==> src/rtl/tt_loader_pkg.sv <==
// Shared types and helpers for the byte-serial program loader.
// Latency: n/a (types and constants only).
// Backpressure: n/a.
package tt_loader_pkg;

    // Width of the running modular checksum.
    localparam int CSUM_W = 8;

    typedef enum logic [2:0] {
        IDLE  = 3'd0,
        LOAD  = 3'd1,
        CHECK = 3'd2,
        RUN   = 3'd3,
        ERROR = 3'd4
    } state_t;

    // Bytes per instruction word.
    function automatic int bpw(input int data_w);
        return data_w / 8;
    endfunction

endpackage

==> src/rtl/tt_byte_packer.sv <==
// Packs accepted bytes big-endian into DATA_W-bit words; word_vld pulses after the last byte.
// Latency: word_vld/word_dat valid the cycle after the BPW-th byte; held until word_ack.
// Backpressure: none internally; the caller must not push bytes while word_vld is pending.
// Ports: clk/rst_n/ena, clr (drop partial word), byte_vld/byte_dat in, word_ack in, word_vld/word_dat out.
module tt_byte_packer
    import tt_loader_pkg::*;
#(
    parameter int DATA_W = 16
) (
    input  logic              clk,
    input  logic              rst_n,
    input  logic              ena,
    input  logic              clr,
    input  logic              byte_vld,
    input  logic [7:0]        byte_dat,
    input  logic              word_ack,
    output logic              word_vld,
    output logic [DATA_W-1:0] word_dat
);

    localparam int BPW   = bpw(DATA_W);
    localparam int CNT_W = (BPW > 1) ? $clog2(BPW) : 1;
    localparam logic [CNT_W-1:0] LAST = CNT_W'(BPW - 1);

    logic [CNT_W-1:0]  cnt;
    logic [DATA_W-1:0] shift_nxt;

    // Shift left so the first byte of a word ends up in the top byte lane.
    generate
        if (DATA_W == 8) begin : g_one_byte
            assign shift_nxt = byte_dat;
        end else begin : g_multi_byte
            assign shift_nxt = {word_dat[DATA_W-9:0], byte_dat};
        end
    endgenerate

    always_ff @(posedge clk or negedge rst_n) begin
        if (!rst_n) begin
            cnt      <= '0;
            word_dat <= '0;
            word_vld <= 1'b0;
        end else if (ena) begin
            if (clr) begin
                cnt      <= '0;
                word_dat <= '0;
                word_vld <= 1'b0;
            end else begin
                if (word_ack) begin
                    word_vld <= 1'b0;
                end
                if (byte_vld) begin
                    word_dat <= shift_nxt;
                    if (cnt == LAST) begin
                        cnt      <= '0;
                        word_vld <= 1'b1;
                    end else begin
                        cnt <= cnt + CNT_W'(1);
                    end
                end
            end
        end
    end

endmodule

==> src/rtl/tt_prog_loader.sv <==
// Byte-serial program loader: packs a byte stream into instruction words, verifies a checksum, releases the core.
// Latency: one mem_we cycle after each word's last byte; done/cpu_rst_n rise the cycle after the check byte.
// Backpressure: byte_ready drops while a packed word awaits its write, outside LOAD/CHECK, and when ena=0.
// Ports: start/len command, byte_in/byte_valid/byte_ready stream, mem_we/mem_addr/mem_wdata memory port,
//        cpu_rst_n/busy/done/err status (registered), sum_q debug checksum.
module tt_prog_loader
    import tt_loader_pkg::*;
#(
    parameter int DATA_W = 16,
    parameter int ADDR_W = 8,
    parameter int DEPTH  = 256
) (
    input  logic              clk,
    input  logic              rst_n,
    input  logic              ena,
    input  logic              start,
    input  logic [ADDR_W:0]   len,
    input  logic [7:0]        byte_in,
    input  logic              byte_valid,
    output logic              byte_ready,
    output logic              mem_we,
    output logic [ADDR_W-1:0] mem_addr,
    output logic [DATA_W-1:0] mem_wdata,
    output logic              cpu_rst_n,
    output logic              busy,
    output logic              done,
    output logic              err,
    output logic [CSUM_W-1:0] sum_q
);

    localparam logic [ADDR_W:0] DEPTH_L = (ADDR_W+1)'(DEPTH);
    localparam logic [ADDR_W:0] ONE_L   = (ADDR_W+1)'(1);

    state_t            state;
    logic [ADDR_W:0]   len_q;
    logic              word_vld;
    logic [DATA_W-1:0] word_dat;
    logic              byte_acc;
    logic              pack_clr;
    logic              last_word;
    logic              len_bad;
    logic [CSUM_W-1:0] sum_nxt;

    // {busy, done, err, cpu_rst_n} for the state being entered, so all four
    // registered outputs switch together with the state register.
    function automatic logic [3:0] outs(input state_t s);
        case (s)
            LOAD, CHECK: outs = 4'b1000;
            RUN:         outs = 4'b0101;
            ERROR:       outs = 4'b0010;
            default:     outs = 4'b0000;
        endcase
    endfunction

    // Holding off bytes while a word is pending keeps the check byte from
    // being consumed as data in the cycle the final word is written.
    assign byte_ready = ena & (((state == LOAD) & ~word_vld) | (state == CHECK));
    // start has priority: a byte presented alongside it is dropped.
    assign byte_acc   = byte_valid & byte_ready & ~start;
    assign pack_clr   = ena & start;
    assign mem_we     = ena & (state == LOAD) & word_vld;
    assign mem_wdata  = word_dat;
    assign last_word  = ({1'b0, mem_addr} == (len_q - ONE_L));
    assign len_bad    = (len == '0) || (len > DEPTH_L);
    assign sum_nxt    = sum_q + byte_in;

    tt_byte_packer #(
        .DATA_W (DATA_W)
    ) u_packer (
        .clk      (clk),
        .rst_n    (rst_n),
        .ena      (ena),
        .clr      (pack_clr),
        .byte_vld (byte_acc & (state == LOAD)),
        .byte_dat (byte_in),
        .word_ack (mem_we),
        .word_vld (word_vld),
        .word_dat (word_dat)
    );

    always_ff @(posedge clk or negedge rst_n) begin
        if (!rst_n) begin
            state                       <= IDLE;
            len_q                       <= '0;
            mem_addr                    <= '0;
            sum_q                       <= '0;
            {busy, done, err, cpu_rst_n} <= 4'b0000;
        end else if (ena) begin
            if (start) begin
                // Valid from every state: restarts an in-flight load or a running core.
                len_q    <= len;
                mem_addr <= '0;
                sum_q    <= '0;
                if (len_bad) begin
                    state                       <= ERROR;
                    {busy, done, err, cpu_rst_n} <= outs(ERROR);
                end else begin
                    state                       <= LOAD;
                    {busy, done, err, cpu_rst_n} <= outs(LOAD);
                end
            end else begin
                case (state)
                    LOAD: begin
                        if (byte_acc) begin
                            sum_q <= sum_nxt;
                        end
                        if (mem_we) begin
                            // The last address is not advanced so a full-depth load never wraps.
                            if (last_word) begin
                                state                       <= CHECK;
                                {busy, done, err, cpu_rst_n} <= outs(CHECK);
                            end else begin
                                mem_addr <= mem_addr + ADDR_W'(1);
                            end
                        end
                    end
                    CHECK: begin
                        if (byte_acc) begin
                            sum_q <= sum_nxt;
                            if (sum_nxt == '0) begin
                                state                       <= RUN;
                                {busy, done, err, cpu_rst_n} <= outs(RUN);
                            end else begin
                                state                       <= ERROR;
                                {busy, done, err, cpu_rst_n} <= outs(ERROR);
                            end
                        end
                    end
                    default: begin
                    end
                endcase
            end
        end
    end

endmodule

==> config.mk <==
export PLATFORM = ihp-sg13g2
export DESIGN_NAME = tt_prog_loader
export DESIGN_NICKNAME = d
export VERILOG_FILES = /design/src/rtl/tt_loader_pkg.sv /design/src/rtl/tt_byte_packer.sv /design/src/rtl/tt_prog_loader.sv
export SDC_FILE = /design/constraint.sdc
export NUM_CORES = 1
export LEC_CHECK = 0
export ABC_AREA = 1
export BUFFER_PORTS_ARGS = -buffer_cell sg13g2_buf_2
export CAP_MARGIN = 20
export CORE_MARGIN = 20
export CORE_UTILIZATION = 52
export DETAILED_ROUTE_END_ITERATION = 8
export PLACE_DENSITY = 0.76
export SYNTH_ARGS = -nofsm -noshare
export SYNTH_HDL_FRONTEND = slang
export SYNTH_SLANG_ARGS = --single-unit
==> constraint.sdc <==
create_clock -name clk -period 2.8 [get_ports clk]
set_input_delay 0.42 -clock clk [delete_from_list [all_inputs] [get_ports clk]]
set_output_delay 0.42 -clock clk [all_outputs]
set_load 0.005 [all_outputs]
==> ihp-sg13g2_excerpts/config.mk <==
# From ihp-sg13g2/config.mk (excerpt)
# The design's config.mk overrides what is set with ?=.
export DONT_USE_CELLS += \
sg13g2_lgcp_1 \
sg13g2_sighold \
sg13g2_slgcp_1 \
sg13g2_dfrbp_2
export IO_PLACER_V ?= Metal2
export IO_PLACER_H ?= Metal3
export CORE_MARGIN ?= 17.5
export PLACE_DENSITY ?= 0.65
export MIN_ROUTING_LAYER    ?= Metal2
export MAX_ROUTING_LAYER    ?= Metal5
==> ihp-sg13g2_excerpts/tech.lef <==
# From ihp-sg13g2/lef/sg13g2_tech.lef (excerpt)
LAYER Metal2
  TYPE ROUTING ;
  DIRECTION VERTICAL ;
  PITCH 0.48 ;
  WIDTH 0.20 ;
END Metal2
LAYER Metal3
  TYPE ROUTING ;
  DIRECTION HORIZONTAL ;
  PITCH 0.42 ;
  WIDTH 0.20 ;
END Metal3
LAYER Metal4
  TYPE ROUTING ;
  DIRECTION VERTICAL ;
  PITCH 0.48 ;
  WIDTH 0.20 ;
END Metal4
LAYER Metal5
  TYPE ROUTING ;
  DIRECTION HORIZONTAL ;
  PITCH 0.42 ;
  WIDTH 0.20 ;
END Metal5
# From ihp-sg13g2/lef/sg13g2_stdcell.lef (excerpt)
SITE CoreSite
  CLASS CORE ;
  SIZE 0.48 BY 3.78 ;
END CoreSite
==> ihp-sg13g2_excerpts/setRC.tcl <==
# From ihp-sg13g2/setRC.tcl (excerpt)
# Resistance in kohm and capacitance in pF, per um of wire. Final timing uses extracted values instead.
set_layer_rc -layer Metal2 -resistance 2.53519E-03 -capacitance 1.69121E-04
set_layer_rc -layer Metal3 -resistance 1.54329E-03 -capacitance 1.82832E-04
set_layer_rc -layer Metal4 -resistance 6.31424E-04 -capacitance 1.66454E-04
set_layer_rc -layer Metal5 -resistance 6.84051E-04 -capacitance 8.57431E-05
set_wire_rc -signal -resistance 2.07259E-03 -capacitance 1.73072E-04
set_wire_rc -clock -resistance 2.48603E-03 -capacitance 1.44812E-04
==> ihp-sg13g2_excerpts/cells.lib <==
/* An excerpt, not the whole library; the values are those that the flow read. It holds, for a
   selection of cell families, the type with the most total area after synthesis. Some cells of the
   worst setup path after synthesis are included. Delay tables are given for some arcs of that path,
   cut to the rows and columns near its slews and loads. Of an arc's conditions, only those that set
   its delay on the path are kept. The other tables are samples, cut to their first index points.
   Everything else is left out. */
/* ihp-sg13g2/lib/sg13g2_stdcell_typ_1p20V_25C.lib */
library (sg13g2_stdcell_typ_1p20V_25C) {
  delay_model : table_lookup;
  capacitive_load_unit (1,pf);
  leakage_power_unit : "1pW";
  time_unit : "1ns";
  voltage_unit : "1V";
  nom_temperature : 25;
  nom_voltage : 1.2;
  operating_conditions (sg13g2_stdcell_typ_1p20V_25C) {
    process : 1;
    temperature : 25;
    voltage : 1.2;
  }
  lu_table_template (TIMING_DELAY_7x7ds1) {
    variable_1 : input_net_transition;
    variable_2 : total_output_net_capacitance;
  }
  power_lut_template (passive_POWER_7x1ds1) {
    variable_1 : input_transition_time;
  }
  cell (sg13g2_dfrbpq_1) {
    area : 48.9888;
    cell_leakage_power : 510.516;
    pin (Q) {
      direction : "output";
      function : "IQ";
      max_capacitance : 0.3;
    }
    pin (CLK) {
      direction : "input";
      capacitance : 0.00276968;
      internal_power () {
        rise_power (passive_POWER_7x1ds1) {
          index_1 ("0.0186, 0.0966");
          values ( \
            "0.0110468, 0.0106605" \
          );
        }
      }
    }
    pin (D) {
      direction : "input";
      capacitance : 0.00141962;
    }
    pin (RESET_B) {
      direction : "input";
      capacitance : 0.00508666;
    }
    ff (IQ,IQN) {
      clear : "RESET_B'";
      clocked_on : "CLK";
      next_state : "D";
    }
  }
  cell (sg13g2_nand2_1) {
    area : 7.2576;
    cell_leakage_power : 81.2456;
    pin (Y) {
      direction : "output";
      function : "!(A*B)";
      max_capacitance : 0.3;
      timing () {
        related_pin : "A";
        timing_sense : negative_unate;
        timing_type : combinational;
        cell_fall (TIMING_DELAY_7x7ds1) {
          index_1 ("0.0186, 0.0966");
          index_2 ("0.001, 0.0234, 0.039");
          values ( \
            "0.0301493, 0.124142, 0.187883", \
            "0.0529312, 0.165599, 0.230177" \
          );
        }
      }
      timing () {
        related_pin : "B";
        timing_sense : negative_unate;
        timing_type : combinational;
        cell_fall (TIMING_DELAY_7x7ds1) {
          index_1 ("0.0186, 0.0966");
          index_2 ("0.001, 0.0234");
          values ( \
            "0.0350609, 0.128175", \
            "0.0596944, 0.16506" \
          );
        }
      }
    }
    pin (A) {
      direction : "input";
      capacitance : 0.00288593;
    }
    pin (B) {
      direction : "input";
      capacitance : 0.00297812;
    }
  }
  cell (sg13g2_nand2_2) {
    area : 10.8864;
    pin (Y) {
      direction : "output";
      function : "!(A*B)";
      max_capacitance : 0.6;
      timing () {
        related_pin : "A";
        timing_sense : negative_unate;
        timing_type : combinational;
        cell_fall (TIMING_DELAY_7x7ds1) {
          index_1 ("0.0186, 0.0966");
          index_2 ("0.001, 0.0468, 0.078");
          values ( \
            "0.027759, 0.128487, 0.194985", \
            "0.0486642, 0.169885, 0.237191" \
          );
        }
      }
    }
    pin (A) {
      direction : "input";
      capacitance : 0.00559162;
    }
    pin (B) {
      direction : "input";
      capacitance : 0.00571313;
    }
  }
  cell (sg13g2_nor2_1) {
    area : 7.2576;
    pin (Y) {
      direction : "output";
      function : "!(A+B)";
      max_capacitance : 0.3;
      timing () {
        related_pin : "A";
        timing_sense : negative_unate;
        timing_type : combinational;
        cell_rise (TIMING_DELAY_7x7ds1) {
          index_1 ("0.0186, 0.0966");
          index_2 ("0.001, 0.0234");
          values ( \
            "0.0419479, 0.172917", \
            "0.0656106, 0.20404" \
          );
        }
      }
    }
    pin (A) {
      direction : "input";
      capacitance : 0.00304068;
    }
    pin (B) {
      direction : "input";
      capacitance : 0.00291906;
    }
  }
  cell (sg13g2_nor2b_1) {
    area : 9.072;
    pin (Y) {
      direction : "output";
      function : "!(A+!B_N)";
      max_capacitance : 0.3;
      timing () {
        related_pin : "A";
        timing_sense : negative_unate;
        timing_type : combinational;
        cell_rise (TIMING_DELAY_7x7ds1) {
          index_1 ("0.0186, 0.0966, 0.174");
          index_2 ("0.001, 0.0234");
          values ( \
            "0.035322, 0.168088", \
            "0.0582541, 0.20336", \
            "0.0706163, 0.236802" \
          );
        }
      }
    }
    pin (A) {
      direction : "input";
      capacitance : 0.00292348;
    }
    pin (B_N) {
      direction : "input";
      capacitance : 0.00226593;
    }
  }
  cell (sg13g2_o21ai_1) {
    area : 9.072;
    cell_leakage_power : 126.64;
    pin (Y) {
      direction : "output";
      function : "!((A1+A2)*B1)";
      max_capacitance : 0.3;
      timing () {
        related_pin : "A2";
        timing_sense : negative_unate;
        timing_type : combinational;
        cell_fall (TIMING_DELAY_7x7ds1) {
          index_1 ("0.0186, 0.0966, 0.174");
          index_2 ("0.001, 0.0234");
          values ( \
            "0.0393224, 0.133673", \
            "0.0625656, 0.168741", \
            "0.0752713, 0.197652" \
          );
        }
      }
    }
    pin (A1) {
      direction : "input";
      capacitance : 0.00337155;
    }
    pin (A2) {
      direction : "input";
      capacitance : 0.0033406;
    }
    pin (B1) {
      direction : "input";
      capacitance : 0.00320963;
    }
  }
  cell (sg13g2_xnor2_1) {
    area : 14.5152;
    pin (Y) {
      direction : "output";
      function : "!(A^B)";
      max_capacitance : 0.3;
      timing () {
        related_pin : "B";
        timing_sense : positive_unate;
        timing_type : combinational;
        when : "A";
        cell_fall (TIMING_DELAY_7x7ds1) {
          index_1 ("0.0186, 0.0966, 0.174");
          index_2 ("0.001, 0.0234");
          values ( \
            "0.0719399, 0.16319", \
            "0.103958, 0.197621", \
            "0.124748, 0.219568" \
          );
        }
      }
    }
    pin (A) {
      direction : "input";
      capacitance : 0.00562179;
    }
    pin (B) {
      direction : "input";
      capacitance : 0.00508831;
    }
  }
}
; ---- Use of the excerpt's cells after synthesis
[synth_cells_by_type]
columns = lib_cell, count, total_area_um2
row1 = dfrbpq_1, 48, 2351.5
row2 = nand2_1, 61, 442.7
row3 = o21ai_1, 37, 335.7
row4 = xnor2_1, 15, 217.7
row5 = nor2_1, 23, 166.9
row6 = nand2_2, 6, 65.3
row7 = nor2b_1, 2, 18.1
row8 = other types (21), 115, 1063.2
row9 = total, 307, 4661.2

; ---- Worst setup path after synthesis, arc by arc
; No wires, ideal clock.
[synth_path_start]
path_kind = in2reg
input_arrival_ns = 0.4200
[synth_path_arcs]
columns = lib_cell, arc, edge_in_out, in_slew_ns, fanout, load_pF, arc_delay_ns
row1 = nor2_1, A to Y, fall to rise, 0.0000, 2, 0.0058, 0.0640
row2 = o21ai_1, A2 to Y, rise to fall, 0.0714, 2, 0.0079, 0.0866
row3 = nand2_1, A to Y, fall to rise, 0.0672, 1, 0.0029, 0.0425
row4 = nand2_1, A to Y, rise to fall, 0.0373, 2, 0.0079, 0.0660
row5 = nand2_1, A to Y, fall to rise, 0.0593, 1, 0.0029, 0.0402
row6 = nand2_1, A to Y, rise to fall, 0.0373, 2, 0.0079, 0.0660
row7 = nand2_1, A to Y, fall to rise, 0.0593, 1, 0.0057, 0.0494
row8 = nand2_2, A to Y, rise to fall, 0.0476, 2, 0.0079, 0.0518
row9 = nand2_1, A to Y, fall to rise, 0.0409, 2, 0.0058, 0.0439
row10 = nand2_1, A to Y, rise to fall, 0.0482, 1, 0.0051, 0.0571
row11 = xnor2_1, B to Y, fall to fall, 0.0462, 2, 0.0057, 0.1026
row12 = nor2b_1, A to Y, fall to rise, 0.0560, 1, 0.0031, 0.0593
row13 = nand2_1, B to Y, rise to fall, 0.0518, 4, 0.0119, 0.0932
row14 = nand2_1, A to Y, fall to rise, 0.0802, 1, 0.0029, 0.0463
row15 = nand2_1, A to Y, rise to fall, 0.0352, 1, 0.0028, 0.0430
row16 = nand2_1, A to Y, fall to rise, 0.0321, 1, 0.0014, 0.0276
[synth_capture]
arrival_ns = 1.3594
t_required_ns = 2.6831
setup_slack_ns = 1.3236

==> metrics.md <==
| Metric | Value |
|---|---|
| Outcome | `finished clean` |
| Flop pwr share | `65.4%` |
| CP Launch Type | `flip-flop` |
| Clk network pwr share | `15.5%` |
| Placer Congestion | `0.492` |
| Initial antenna violation count | `0` |
| Die ar. | `18100 um^2` |
| Post_cts resized | `0` |
| DR WL/cell | `21.5 um` |
| RSZ-0062 raised after global routing | `no` |
| FMAX | `0.582 GHz` |
| Worst hold start | `u_packer.word_dat[9]` |
| CP Cell Sequence | `nor3_2 -> nand2b_2 -> nor2_2 -> nand2_2 -> nor2_2 -> a21oi_1 -> nand2b_1 -> nor2_2 -> nand3_1 -> nand2_2 -> nand2_2 -> buf_1 -> nand2_1 -> nand2_1 -> nor2_1` |
| Detailed Route Iter0 Violations | `132` |
| Switching power | `0.362 mW` |
| Fillers | `470` |
| Die Span X | `135 um` |
| Final TNS setup | `0 ns` |
| Post-synth net total | `329` |
| Minimum clock period | `1.72 ns` |
| Critical path class | `reg2reg` |
| Hold bufs inserted after CTS | `0` |
| Worst Hold Class | `reg2reg` |
| Slew Viols, Final | `0` |
| Commonest non-fill, non-tap cell in the layout | `nand2_1` |
| Layout Skew | `0.00431 ns` |
| Post-Syn Area | `4660 um^2` |
| Total power | `1.67 mW` |
| Max VDD drop | `3.60 mV` |
| FF-to-FF End | `mem_addr[2]` |
| Initial core utilization | `54.6%` |
| CTS max path bufs | `2` |
| Routed WL | `8.20 mm` |
| Worst-Margin Slew | `0.309 ns` |
| Remaining Overflow, GRT | `0` |
| CTS Sinks | `48` |
| Via count | `2077` |
| Static leakage | `223 nW` |
| CTS buffer count | `9` |
| Clock transition at path regs | `0.05 ns` |
| Switching Share | `21.7%` |
| Mean post-synth cell area | `15.2 um^2` |
| Clock latency on the worst-skew pair | `0.23 ns` |
| MaxCap Viol Count | `0` |
| Period utilization | `61.4%` |
| TritonCTS clock tree | `done` |
| Antenna cells | `0` |
| Ports | `60` |
| HPWL after DPL | `6.70 mm` |
| Seq cells post-synth | `48` |
| Library cells used by synthesis | `28` |
| Total track usage | `6.52%` |
| Post-Layout Inst Area | `5350 um^2` |
| Nets@finish | `405` |
| Multi-input combinational cell area | `2000 um^2` |
| Worst Path Arrival | `1.82 ns` |
| Share of cells above drive strength 1 | `22.8%` |
| Final hold vios | `0` |
| RR Startpoint | `len_q[0]` |
| Die extent in y | `135 um` |
| Vias/cell | `5.45` |
| First-pass GRT wire length | `13.2 mm` |
| Required time of the critical path | `2.90 ns` |
| Sequential fraction of the synthesis area | `50.4%` |
| TAP cells | `0` |
| Largest net degree at the start of global routing | `9` |
| Worst r2r path cells | `15` |
| Root Buffer | `buf_4` |
| CP peak stage delay | `0.22 ns` |
| Mapped Cells | `307` |
| Final Setup Violations | `0` |
| Max-fanout violation count | `0` |
| FP Rows | `24` |
| Synth-to-layout area growth | `14.7%` |
| Crit Path Max Fanout | `7` |
| Hold path depth | `2` |
| First-pass DRT Iterations | `4` |
| H-tree Lvls | `3` |
| Vias in the first global route | `2155` |
| Dpl cell area | `5220 um^2` |
| Yosys warns | `1` |
| PortBufs | `59` |
| Placeable Area | `8530 um^2` |
| DRC | `0` |
| CP endpoint kind | `flip-flop` |
| Cell Int Power | `1.31 mW` |
| Post-CTS Setup Inserts | `0` |
| Sequential cell area | `2350 um^2` |
| Slew headroom | `87.7%` |
| Slowest cell on the critical path | `dfrbpq_1` |
| Hold Path End | `u_packer.word_dat[9]` |
| Power Density | `312 nW/um^2` |
| Fin util | `62.6%` |
| Comb pwr share | `19.1%` |
| Setup slack, reg-to-reg | `1.08 ns` |
| Final ANT Viol Nets | `0` |
| Commonest non-fill, non-tap cells in the layout | `61 x nand2_1, 59 x buf_2, 48 x dfrbpq_1` |
[synth_stat cells, drive strengths merged]
library cell	n	area share, %
xnor2	15	4.7
a22oi	1	0.23
inv	45	5.3
buf	6	1.4
nand2	67	11
nor4	2	0.47
nand3b	2	0.54
xor2	9	2.8
mux2	6	2.4
nor3	4	0.93
nand2b	7	1.6
a21oi	16	3.5
nand3	11	2.1
nor2b	3	0.66
a221oi	1	0.31
nor2	27	4.5
dfrbpq	48	50
o21ai	37	7.2
[through the flow]
stage                     setup slack [ns]  hold WS (ns)  cells
after floorplan                       1.32         0.263    307
after global placement                1.15         0.279    372
after global routing                 0.897         0.310    381
final                                 1.08         0.293    381
after CTS                             1.09         0.295    381
after detailed placement              1.11         0.277    372
[how the worst max path moves through the flow]
stage / slack (ns) / start / endpoint / depth (start not counted)
after global routing: 0.90 / len_q[1] / mem_addr[2] / 15
after detailed placement: 1.11 / len_q[1] / mem_addr[2] / 15
after CTS: 1.09 / len_q[1] / mem_addr[2] / 15
final: 1.08 / len_q[0] / mem_addr[2] / 15
after floorplan: 1.32 / byte_in[1] / state[1] / 16
after global placement: 1.15 / byte_in[0] / state[1] / 17
[power groups by stage]
| stage | Sequential [mW] | Combinational [mW] | Clock [mW] |
|---|---|---|---|
| CTS | 1.09 | 0.323 | 0.265 |
| global placement | 1.10 | 0.311 | 0 |
| detailed placement | 1.11 | 0.319 | 0 |
| global route | 1.10 | 0.361 | 0.290 |
| floorplan | 1.10 | 0.209 | 0 |
| finish | 1.09 | 0.319 | 0.259 |
[critical path, delay by kind of cell (launching register included)]
family / cells / cell delay (ns)
DFF: 1 / 0.22
and+or+nand+nor: 13 / 1.12
AOI/OAI and AO/OA: 1 / 0.10
buffers and inverters: 1 / 0.17
[routing by layer]
metal	part of all wire (%)	wire length, um	vias to the layer above	global-route usage (%)
Metal5	0	0	-	0
Metal2	59	4830	907	17.4
Metal4	0.73	60	0	0
Metal1	-	-	1156	-
Metal3	40	3310	14	9.64
[flip-flops by register name, indices dropped and copies added (netlist names), 2 cells and up]
signal and count:
u_packer.word_dat 16, sum_q 8, len_q 9, state 2, mem_addr 8
[cells by family (layout without fill, tap and decap cells)]
family | count (synthesis) | in the layout | synth area share [%]
flip-flops | 48 | 48 | 50.4
AND/OR/NAND/NOR | 123 | 123 | 21.8
multiplexers | 6 | 6 | 2.37
AO/OA/AOI/OAI | 55 | 55 | 11.2
buffers and inverters | 51 | 125 | 6.73
XOR/XNOR | 24 | 24 | 7.47
[layout make-up]
| class | count | share of cell area (%) |
|---|---|---|
| flip-flops and latches | 48 | 44.0 |
| inverters | 45 | 4.61 |
| multi-input cells | 208 | 37.3 |
| repair buffers | 71 | 11.6 |
| clock buffers | 9 | 2.44 |
Note: power is estimated with default switching activity, not from simulation.
